**src/rtl/deserializer_flex.sv**
```systemverilog
// deserializer_flex: packs DIN_WIDTH-bit input beats into a DATA_BUS_WIDTH word.
// MSB_FIRST selects whether the first beat fills the top or the bottom of the word.
// data_last_i flushes a partial word early; unwritten positions read as zero.
// Valid/ready handshakes on both sides; a held output word stalls the input.
// Optional: define DESERIALIZER_FLEX_STATS_EN to add deser_word_cnt_o, a saturating
// count of consumed output words.
module deserializer_flex #(
  parameter int DATA_BUS_WIDTH = 16,
  parameter int DIN_WIDTH      = 1,
  parameter int MSB_FIRST      = 1,
  localparam int BEATS         = DATA_BUS_WIDTH / DIN_WIDTH,
  localparam int MOD_W         = $clog2(BEATS + 1)
) (
  input  logic                      clk_i,
  input  logic                      srst_n_i,
  input  logic [DIN_WIDTH-1:0]      data_i,
  input  logic                      data_val_i,
  input  logic                      data_last_i,
  output logic                      data_ready_o,
  output logic [DATA_BUS_WIDTH-1:0] deser_data_o,
  output logic [MOD_W-1:0]          deser_data_mod_o,
  output logic                      deser_data_val_o,
  input  logic                      deser_data_ready_i
`ifdef DESERIALIZER_FLEX_STATS_EN
  ,
  output logic [15:0]               deser_word_cnt_o
`endif
);

  // The word width must be an exact multiple of the beat width.
  if ((DATA_BUS_WIDTH % DIN_WIDTH) != 0) begin : g_width_check
    $error("deserializer_flex: DATA_BUS_WIDTH must be a multiple of DIN_WIDTH");
  end

  logic [MOD_W-1:0]          cnt_q, cnt_d;
  logic [DATA_BUS_WIDTH-1:0] acc_q, acc_d;
  logic [DATA_BUS_WIDTH-1:0] data_q, data_d;
  logic [MOD_W-1:0]          mod_q, mod_d;
  logic                      val_q, val_d;

  logic [DATA_BUS_WIDTH-1:0] word_with_beat;
  logic                      accept;
  logic                      complete;
  logic                      consume;

  // Handshake qualifiers: input stalls only while an unconsumed word is held.
  always_comb begin
    data_ready_o = srst_n_i && (!val_q || deser_data_ready_i);
    accept       = data_val_i && data_ready_o;
    consume      = val_q && deser_data_ready_i;
    complete     = accept && ((cnt_q == MOD_W'(BEATS - 1)) || data_last_i);
  end

  // Accumulator contents with the current beat dropped into slot cnt_q.
  always_comb begin
    word_with_beat = acc_q;
    for (int k = 0; k < BEATS; k++) begin
      if (cnt_q == MOD_W'(k)) begin
        if (MSB_FIRST != 0) begin
          word_with_beat[DATA_BUS_WIDTH-1-k*DIN_WIDTH -: DIN_WIDTH] = data_i;
        end else begin
          word_with_beat[k*DIN_WIDTH +: DIN_WIDTH] = data_i;
        end
      end
    end
  end

  // Next-state for beat counter, accumulator and output word registers.
  always_comb begin
    cnt_d  = cnt_q;
    acc_d  = acc_q;
    data_d = data_q;
    mod_d  = mod_q;
    val_d  = val_q;
    if (consume) begin
      val_d = 1'b0;
    end
    if (accept) begin
      if (complete) begin
        cnt_d  = '0;
        acc_d  = '0;
        data_d = word_with_beat;
        mod_d  = cnt_q + MOD_W'(1);
        val_d  = 1'b1;
      end else begin
        cnt_d  = cnt_q + MOD_W'(1);
        acc_d  = word_with_beat;
      end
    end
  end

  // State registers with synchronous active-low reset.
  always_ff @(posedge clk_i) begin
    if (!srst_n_i) begin
      cnt_q  <= '0;
      acc_q  <= '0;
      data_q <= '0;
      mod_q  <= '0;
      val_q  <= 1'b0;
    end else begin
      cnt_q  <= cnt_d;
      acc_q  <= acc_d;
      data_q <= data_d;
      mod_q  <= mod_d;
      val_q  <= val_d;
    end
  end

  assign deser_data_o     = data_q;
  assign deser_data_mod_o = mod_q;
  assign deser_data_val_o = val_q;

`ifdef DESERIALIZER_FLEX_STATS_EN
  logic [15:0] word_cnt_q, word_cnt_d;

  // Count consumed words, sticking at the maximum instead of wrapping.
  always_comb begin
    word_cnt_d = word_cnt_q;
    if (consume && (word_cnt_q != 16'hFFFF)) begin
      word_cnt_d = word_cnt_q + 16'd1;
    end
  end

  // Word counter register.
  always_ff @(posedge clk_i) begin
    if (!srst_n_i) begin
      word_cnt_q <= '0;
    end else begin
      word_cnt_q <= word_cnt_d;
    end
  end

  assign deser_word_cnt_o = word_cnt_q;
`endif

endmodule

```
**config.mk**
```make
export PLATFORM = asap7
export DESIGN_NAME = deserializer_flex
export DESIGN_NICKNAME = d
export VERILOG_FILES = /design/src/rtl/deserializer_flex.sv
export SDC_FILE = /design/constraint.sdc
export NUM_CORES = 1
export LEC_CHECK = 0
export BUFFER_PORTS_ARGS = -buffer_cell BUFx2_ASAP7_75t_R
export CAP_MARGIN = 0
export CORE_MARGIN = 2
export CORE_UTILIZATION = 34
export CORNER = BC
export CTS_CLUSTER_SIZE = 20
export DETAILED_ROUTE_END_ITERATION = 6
export PLACE_DENSITY = 0.59
export SLEW_MARGIN = 10
export SYNTH_ARGS = -nofsm -noshare
export SYNTH_HDL_FRONTEND = slang
export SYNTH_SLANG_ARGS = --single-unit
```
**constraint.sdc**
```tcl
# times in ps, capacitances in fF
create_clock -name clk_i -period 250 [get_ports clk_i]
set_input_delay 50 -clock clk_i [delete_from_list [all_inputs] [get_ports clk_i]]
set_output_delay 50 -clock clk_i [all_outputs]
set_load 3 [all_outputs]
```
==> results of run 1 <==
routing by layer:
layer,vias up,wire length (µm),GRT usage [%]
M7,-,0,0
M4,22,49,1.294
M1,998,-,-
M5,0,24,1.428
M6,0,0,0
M2,1387,292,10.01
M3,125,350,8.891
critical path, cell delays in order, from the launching register on:
cell and delay, ps:
DFFHQNx1 42, OR4x1 45, OAI21x1 20, BUFx3 32
NOR2x2 22, AO33x2 35
stage by stage:
stage | setup slack, ps | total power [mW] | cell area, µm² | cells | hold WS [ps]
2_1_floorplan | 60.62 | 0.3342 | 33.78 | 267 | 33.88
4_1_cts | 50.13 | 0.4729 | 37.18 | 361 | 28.91
6_report | 50.46 | 0.4714 | 37.18 | 361 | 29.33
3_3_place_gp | 32.72 | 0.3456 | 36.51 | 353 | 34.95
5_1_grt | 43.10 | 0.4841 | 37.18 | 361 | 27.31
3_5_place_dp | 31.69 | 0.3458 | 36.51 | 353 | 35.37
cell type report:
| class | instances | area (µm²) |
|---|---|---|
| multi-input cells | 159 | 17.16 |
| repair buffers | 38 | 2.916 |
| clock buffers | 8 | 0.6707 |
| inverters | 41 | 1.793 |
| fillers | 487 | 58.87 |
| well taps | 72 | 2.100 |
| flip-flops and latches | 43 | 12.54 |
power by group:
part | switching [mW] | leakage (nW) | internal, mW | total (mW)
clock | 0.0850 | 0.435 | 0.0514 | 0.136
combinational | 0.0402 | 15.2 | 0.0260 | 0.0662
sequential | 0.00271 | 7.07 | 0.266 | 0.269
total | 0.128 | 22.7 | 0.343 | 0.471
registers in the layout (all words and copies together), names as in the netlist:
signal	cells
acc_q	16
cnt_q	5
deser_data_mod_o	5
deser_data_o	16
deser_data_val_o	1
worst paths after layout:
path,depth (start not counted),endpoint,from
worst max-delay path,5,acc_q[5],cnt_q[2]
worst min-delay path,3,deser_data_val_o,deser_data_ready_i
worst max register to register,5,acc_q[5],cnt_q[2]
worst min register to register,1,acc_q[2],acc_q[2]
cell families (layout without fill, tap and decap cells):
group           count (synthesis)  in the layout
buf+inv                        65             87
compound gates                 85             85
simple gates                   74             74
flops                          43             43
cell usage in the layout, fill, tap and decap left out:
master / count
AND2x2: 13
DFFHQNx1: 43
OR4x1: 7
OAI21x1: 2
AND3x1: 7
AND5x1: 7
OR5x1: 4
OA31x2: 2
NAND2x1: 7
BUFx3: 10
OA21x2: 9
AOI211x1: 7
OAI22x1: 5
AND4x1: 9
AOI21x1: 6
NOR3x1: 1
OR3x1: 6
INVx1: 41
NAND3x1: 1
AO21x1: 26
AO33x2: 2
AOI221x1: 1
AO32x1: 9
BUFx4f: 2
OA211x2: 16
OR2x2: 5
NOR2x2: 1
BUFx2: 34
NOR2x1: 6
==> impl_results.md, run 1 <==
- Status: completed
- Cell area after synthesis: 33.78 µm²
- FMAX: 5012 MHz
- CTS buffer count: 5
- Max_cap viols: 0
- Core Box Area: 96.05 µm²
- Leakage: 22.74 nW
- Routability Congestion: 0.5445
- Vias: 2,532
- First-pass GRT wire length: 1.169 mm
- Syn avg cell area: 0.1265 µm²
- Finish-stage setup viols: 0
- Number of global-route vias before repair: 2,310
- Synthesized netlist cell count: 267
- Crit path max fanout: 18
- Largest net degree at the start of global routing: 21
- Post-synthesis simple-gate area fraction: 21.41%
- Adder-cell area share of the yosys netlist: 0%
- Fin. max-slew vios: 0
- Unrepaired setup endpoints after global routing: no
- Critical path launch point type: flop
- Post CTS Setup Buffer Count: 0
- Yosys warning count: 1
- Resized cells post-CTS: 0
- Die area: 195.1 µm²
- GRT Total Usage: 4.463%
- Routed Antenna Nets: 0
- Largest family of logic cells by synthesized area: compound AO/OA/AOI/OAI gates
- Antenna diodes: 0
- CP endpoint kind: flop
- Post-route setup TNS: 0 ps
- Commonest cells in the netlist: 43 x DFFHQNx1, 41 x INVx1, 26 x AO21x1
- Yosys reg bits: 43
- Minimum clock period: 199.5 ps
- Yosys top cell area share: 37.12%
- Final Hold Fails: 0
- Drt pass-1 iters: 2
- Share of post-route cells with drive strength above 1: 32.53%
- Power per Cell Area: 12,680 nW/µm²
- Most common cell in the netlist: DFFHQNx1
- Row cnt: 36
- Critical Path RT: 290 ps
- Worst Skew: 3.402 ps
- CTS tree: done
- DR vias/cell: 7.014
- WP data arrival: 240 ps
- Peak VDD IR: 3.018 mV
- WL per Instance: 1.986 µm
- Xor/xnor share of the synthesized area: 0%
- Initial Util: 35.17%
- Die X: 13.97 µm
- Reg-to-reg slack, setup: 50 ps
- Clock latency at the later pin of the worst-skew pair: 40 ps
- Clk sink count: 43
- Period utilization: 79.82%
- Mapped Nets: 273
- Sequential area share after synthesis: 37.12%
- Clock transition at path regs: 29 ps
- HP Class: input port to flop
- Compound-cell area share of the yosys netlist: 29.39%
- Post-Route Utilization: 38.71%
- Die Span Y: 13.97 µm
- Syn-to-layout area delta: 10.06%
- DRT iter0 DRCs: 53
- CTS max path bufs: 2
- Max-slew headroom: 76.90%
- Clk root buf: BUFx2
- CP Class: flop to flop
- Area contributors post-synth: DFFHQNx1 37%, AO21x1 6.7%, OA211x2 5.5%, INVx1 5.3%, AOI211x1 3.6%
- Asr flop ratio synth: 0%
- Worst slew pin tran: 73.92 ps
- Netlist cell types: 30
- Post-route DRC: 0
- H-tree Lvls: 2
- Final #Nets: 294
- Total gr overflow: 0
- Top FF cell, synth: DFFHQNx1
- Hold_buf cts: 0
- IO buf count: 28
- Dpl hpwl: 506.6 µm
- # IOs: 29
- Cell taking the most area after synthesis: DFFHQNx1
- Wirelength, routed: 717 µm
Power figures use the tool's default switching activity.
==> inputs of run 2 (changes only) <==
--- a/config.mk
+++ b/config.mk
@@ -12,7 +12,7 @@
 export CORNER = BC
 export CTS_CLUSTER_SIZE = 20
 export DETAILED_ROUTE_END_ITERATION = 6
-export PLACE_DENSITY = 0.59
+export PLACE_DENSITY = 0.61
 export SLEW_MARGIN = 10
 export SYNTH_ARGS = -nofsm -noshare
 export SYNTH_HDL_FRONTEND = slang
==> constraint.sdc (replaced) <==
# times in ps, capacitances in fF
create_clock -name clk_i -period 170 [get_ports clk_i]
set_input_delay 34 -clock clk_i [delete_from_list [all_inputs] [get_ports clk_i]]
set_output_delay 34 -clock clk_i [all_outputs]
set_load 3 [all_outputs]
==> impl_results.md, run 2 (synthesized netlist as in run 1, its figures left out) <==
- Core Box Area: 96.05 µm² (unchanged)
- Dpl ws: -2.970 ps (-34.66 ps)
- CTS tree: done
- DRT iter0 DRCs: 94 (+77%)
- Period utilization: 98.84% (+19 points)
- Unrepaired setup endpoints after global routing: yes
- CTS buffer count: 5 (unchanged)
- Drt pass-1 iters: 2 (unchanged)
- Critical path launch point type: flop
- Wirelength, routed: 753 µm (+5.0%)
- IO buf count: 28 (unchanged)
- Critical Path RT: 211 ps (-79 ps)
- Fin. max-slew vios: 0 (unchanged)
- Clock transition at path regs: 30 ps (+2 ps)
- Post-route DRC: 0 (unchanged)
- DR vias/cell: 6.951 (-0.90%)
- Number of global-route vias before repair: 2,420 (+4.8%)
- Cell area after layout: 40.23 µm² (+8.2%)
- Combinational power share: 15.3% (+1.3 points)
- Final #Nets: 321 (+9.2%)
- Peak VDD IR: 4.480 mV (+48%)
- GRT Total Usage: 4.586% (+0.12 points)
- Post-Route Utilization: 41.88% (+3.2 points)
- Final worst slack: 1.971 ps (-48.49 ps)
- Clock latency at the later pin of the worst-skew pair: 42 ps (about the same)
- Dpl hpwl: 541.8 µm (+6.9%)
- Most frequent cells in the layout: 43 x DFFHQNx1, 39 x INVx1, 32 x BUFx2
- Critical path's slowest cell: DFFHQNx1
- Syn-to-layout area delta: 19.08%
- Die area: 195.1 µm² (unchanged)
- WL per Instance: 1.941 µm (-2.3%)
- Switch share: 26.67% (-0.46 points)
- Worst slew pin tran: 50.75 ps (-23.17 ps)
- Antenna diodes: 0 (unchanged)
- Status: completed
- Die X: 13.97 µm (unchanged)
- Hold_buf cts: 0 (unchanged)
- Dpl cell area: 38.93 µm² (+6.6%)
- Row cnt: 36 (unchanged)
- Initial Util: 35.17% (unchanged)
- HP Class: input port to flop
- Leakage: 26.79 nW (+18%)
- Vias: 2,697 (+6.5%)
- P_int: 0.5387 mW (+57%)
- Net switching power: 0.1960 mW (+53%)
- Largest net degree at the start of global routing: 31 (+48%)
- Power per Cell Area: 18,260 nW/µm² (+44%)
- Minimum clock period: 168.0 ps (-31.51 ps)
- Worst-path cell chain: OR4x1 > OAI21x1 > BUFx3 > NOR2x1 > AO32x1
- Buffers & Inverters on Critical Path: 1 (unchanged)
- Share of post-route cells with drive strength above 1: 38.61% (+6.1 points)
- Max_cap viols: 0 (unchanged)
- PnR Total Power: 0.7347 mW (+56%)
- Total gr overflow: 0 (unchanged)
- Routed Antenna Nets: 0 (unchanged)
- Clock share of power: 30.8% (+1.9 points)
- FMAX: 5951 MHz (+19%)
- CP max stage delay: 48 ps (+3 ps)
- # IOs: 29 (unchanged)
- CTS max path bufs: 2 (unchanged)
- Commonest non-fill, non-tap cell in the layout: DFFHQNx1
- Sequential Power Share: 53.9% (-3.1 points)
- H-tree Lvls: 2 (unchanged)
- WP data arrival: 209 ps (-31 ps)
- Die Span Y: 13.97 µm (unchanged)
- Max-slew headroom: 84.14% (+7.2 points)
- Crit path max fanout: 5 (-13)
- Final Hold Fails: 0 (unchanged)
- Clk sink count: 43 (unchanged)
- First-pass GRT wire length: 1.181 mm (+1.0%)
- Clk root buf: BUFx2
- Worst Skew: 4.341 ps (+0.9391 ps)
- Reg-to-reg slack, setup: 2 ps (-48 ps)
- Kind of cell adding the most delay to the critical path: compound AO/OA/AOI/OAI gates
- CP Class: flop to flop
- Finish-stage setup viols: 0 (unchanged)
- Routability Congestion: 0.5846 (+7.4%)
- CP endpoint kind: flop
==> run 2: stage by stage <==
stage / hold slack (ps) / instances / setup TNS [ps]
final: 11.59 / 388 / 0
after global routing: 10.30 / 388 / -23.97
after CTS: 11.31 / 385 / 0
after detailed placement: 35.14 / 376 / -12.86
after global placement: 34.57 / 376 / -0.7224
after floorplan: 33.90 / 267 / -259.2
==> run 2: worst paths after layout <==
kind | from | end | depth (start not counted)
max reg2reg | cnt_q[0] | acc_q[10] | 5
min | deser_data_ready_i | deser_data_val_o | 3
min reg2reg | acc_q[15] | acc_q[15] | 1
max | cnt_q[0] | acc_q[10] | 5
==> run 2: worst min-delay path, stage by stage <==
cell and delay, ps:
BUFx2 11, NOR2x1 6, OA21x2 16
==> run 2: timing repair <==
action / CTS / global route
endpoints found under the setup margin: 6 / 26
gates cloned: 0 / 1
pin swaps: 0 / 3
setup buffers: 1 / 2
resized for setup: 2 / 2
==> run 2: area by class of cell <==
cell class / instances / area [µm²]
well taps: 72 / 2.100
clock inverters: 1 / 0.07290
multi-input cells: 160 / 17.25
repair buffers: 64 / 5.730
fillers: 505 / 55.83
clock buffers: 7 / 0.7144
inverters: 41 / 1.823
flip-flops and latches: 43 / 12.54
==> run 2: power by group through the flow <==
stage / registers [mW] / clock network, mW / logic, mW
final: 0.396 / 0.226 / 0.113
after CTS: 0.396 / 0.231 / 0.111
after global placement: 0.411 / 0 / 0.109
after global routing: 0.396 / 0.241 / 0.118
after floorplan: 0.410 / 0 / 0.0820
after detailed placement: 0.411 / 0 / 0.109
==> run 2: metal layers <==
layer / share of wire, % / vias to the layer above / global-route usage, % / wire length, µm
M7: 0 / - / 0 / 0
M6: 0 / 0 / 0 / 0
M5: 3.9 / 0 / 1.593 / 29
M4: 8.4 / 27 / 1.213 / 63
M3: 50 / 164 / 9.490 / 375
M2: 38 / 1453 / 9.863 / 284
M1: - / 1053 / - / -
==> inputs of run 3 (changes only) <==
--- a/config.mk
+++ b/config.mk
@@ -7,12 +7,14 @@
 export LEC_CHECK = 0
 export BUFFER_PORTS_ARGS = -buffer_cell BUFx2_ASAP7_75t_R
 export CAP_MARGIN = 0
+export CELL_PAD_IN_SITES_DETAIL_PLACEMENT = 0
+export CELL_PAD_IN_SITES_GLOBAL_PLACEMENT = 1
 export CORE_MARGIN = 2
 export CORE_UTILIZATION = 34
 export CORNER = BC
 export CTS_CLUSTER_SIZE = 20
 export DETAILED_ROUTE_END_ITERATION = 6
-export PLACE_DENSITY = 0.61
+export PLACE_DENSITY = 0.72
 export SLEW_MARGIN = 10
 export SYNTH_ARGS = -nofsm -noshare
 export SYNTH_HDL_FRONTEND = slang
==> impl_results.md, run 3 (synthesized netlist as in run 1, its figures left out) <==
- Status: completed
- Commonest non-fill, non-tap cell in the layout: DFFHQNx1
- Drt pass-1 iters: 3 (+1)
- Leakage: 25.67 nW (-4.2%)
- CTS tree: done
- Clock latency at the later pin of the worst-skew pair: 40 ps (about the same)
- Number of global-route vias before repair: 2,308 (-4.6%)
- DR vias/cell: 6.712 (-3.4%)
- FF-to-FF path depth: 5 (unchanged)
- Crit path max fanout: 5 (unchanged)
- Kind of cell adding the most delay to the critical path: simple AND/OR/NAND/NOR gates
- CP endpoint kind: flop
- Die X: 13.97 µm (unchanged)
- Power per Cell Area: 18,170 nW/µm² (-0.50%)
- Core Box Area: 96.05 µm² (unchanged)
- R2R Path End: deser_data_val_o
- CP Class: flop to flop
- Row cnt: 36 (unchanged)
- CTS buffer count: 5 (unchanged)
- Minimum clock period: 165.2 ps (-2.791 ps)
- DRT iter0 DRCs: 86 (-8.5%)
- Worst reg2reg startpoint: cnt_q[0]
- IO buf count: 28 (unchanged)
- Setup crit end: deser_data_val_o
- PnR Total Power: 0.7185 mW (-2.2%)
- Peak VDD IR: 4.147 mV (-7.4%)
- Worst Setup SP: cnt_q[0]
- CP max stage delay: 44 ps (-3 ps)
- Vias: 2,537 (-5.9%)
- Routed Antenna Nets: 0 (unchanged)
- Clk sink count: 43 (unchanged)
- Critical path's slowest cell: DFFHQNx1
- Sequential cell area: 12.54 µm² (unchanged)
- Share of post-route cells with drive strength above 1: 37.58% (-1.0 points)
- Most frequent cells in the layout: 43 x DFFHQNx1, 37 x INVx1, 34 x BUFx2
- Total gr overflow: 0 (unchanged)
- Dpl cell area: 38.55 µm² (-0.97%)
- Die area: 195.1 µm² (unchanged)
- Max-slew headroom: 83.31% (-0.83 points)
- WL per Instance: 1.913 µm (-1.4%)
- H-tree Lvls: 2 (unchanged)
- Post-route setup TNS: 0 ps (unchanged)
- Worst-path cell chain: OR4x1 > OAI21x1 > BUFx3 > AND2x2 > OA21x2
- Largest net degree at the start of global routing: 32 (+3.2%)
- Clock transition at path regs: 28 ps (-2 ps)
- Hold Slack: 13.10 ps (+1.502 ps)
- WP data arrival: 198 ps (-11 ps)
- Hold_buf cts: 0 (unchanged)
- Wirelength, routed: 723 µm (-4.0%)
- Unrepaired setup endpoints after global routing: no
- First-pass GRT wire length: 1.151 mm (-2.5%)
- Worst slew pin tran: 53.40 ps (+2.644 ps)
- GRT Total Usage: 4.431% (-0.16 points)
- Initial Util: 35.17% (unchanged)
- Final Hold Fails: 0 (unchanged)
- Period utilization: 97.20% (-1.6 points)
- Final #Nets: 312 (-2.8%)
- Clk root buf: BUFx2
- # IOs: 29 (unchanged)
- Dpl hpwl: 529.1 µm (-2.3%)
- Finish-stage setup viols: 0 (unchanged)
- Worst Skew: 4.321 ps (-0.02004 ps)
- FMAX: 6052 MHz (+1.7%)
- Fin. max-slew vios: 0 (unchanged)
- Multi-input gate area: 17.31 µm² (+0.34%)
- Buffers & Inverters on Critical Path: 1 (unchanged)
- Antenna diodes: 0 (unchanged)
- Max_cap viols: 0 (unchanged)
- Crit. path cell count: 5 (unchanged)
- Reg-to-reg slack, setup: 5 ps (+3 ps)
- Die Span Y: 13.97 µm (unchanged)
- Critical Path RT: 203 ps (-8 ps)
- HP Class: input port to flop
- Post-Route Utilization: 41.17% (-0.71 points)
- Critical path launch point type: flop
- FILL cells: 504 (-0.20%)
- Cell area after layout: 39.54 µm² (-1.7%)
- Post-route DRC: 0 (unchanged)
- CTS max path bufs: 2 (unchanged)
- Routability Congestion: 0.5649 (-3.4%)
- Syn-to-layout area delta: 17.05%
## run 3: changes by cell type in the layout (fill, tap and decap cells not counted)
cell,before,now
INVx3,1,0
NOR2x1,7,6
INVx1,39,37
BUFx3,28,15
BUFx6f,9,11
NOR2x2,1,2
BUFx2,32,34
INVx2,2,4
## run 3: power by group
group / internal, mW / switching [mW] / total, mW / leakage, nW
sequential: 0.391 / 0.00410 / 0.395 / 7.07
combinational: 0.0473 / 0.0625 / 0.110 / 18.1
clock: 0.0939 / 0.119 / 0.213 / 0.533
## run 3: layer usage
layer / up-vias / wire [µm] / track usage (%) / share of wire [%]
M1: 1034 / - / - / -
M2: 1354 / 294 / 10.36 / 41
M3: 127 / 350 / 8.692 / 48
M4: 22 / 56 / 1.051 / 7.7
M5: 0 / 21 / 1.345 / 2.9
M6: 0 / 0 / 0 / 0
M7: - / 0 / 0 / 0
## run 3: worst min-delay path by stage
stage | start | to | slack [ps] | cells past startpoint
5_1_grt | deser_data_ready_i | deser_data_val_o | 11 | 3
4_1_cts | deser_data_ready_i | deser_data_val_o | 12 | 3
2_1_floorplan | acc_q[15] | acc_q[15] | 34 | 1
3_3_place_gp | acc_q[15] | acc_q[15] | 35 | 1
6_report | deser_data_ready_i | deser_data_val_o | 13 | 3
3_5_place_dp | acc_q[15] | acc_q[15] | 35 | 1
## run 3: worst register-to-register path: stages (launching register included)
cell and delay (ps):
DFFHQNx1 44, OR4x1 33, OAI21x1 22, BUFx3 20, AND2x2 22, OA21x2 19
## run 3: layout make-up
class / count / share of cell area (%)
sequential: 43 / 31.71
multi-input combinational: 160 / 43.77
clock buffer: 7 / 1.807
tap: 72 / 5.310
timing repair buffer: 55 / 12.72
inverter: 41 / 4.683
## run 3: metrics by stage
| step | cells | setup WS [ps] |
|---|---|---|
| after global routing | 378 | 0.3195 |
| after CTS | 376 | 2.169 |
| after detailed placement | 369 | -2.802 |
| after global placement | 369 | -1.020 |
| after floorplan | 267 | -17.87 |
| final | 378 | 4.762 |
## run 3: timing repair
item,CTS,global route
gates cloned,0,2
setup buffers,0,0
endpoints found under the setup margin,4,14
pin swaps,0,2
gates resized for setup,1,4
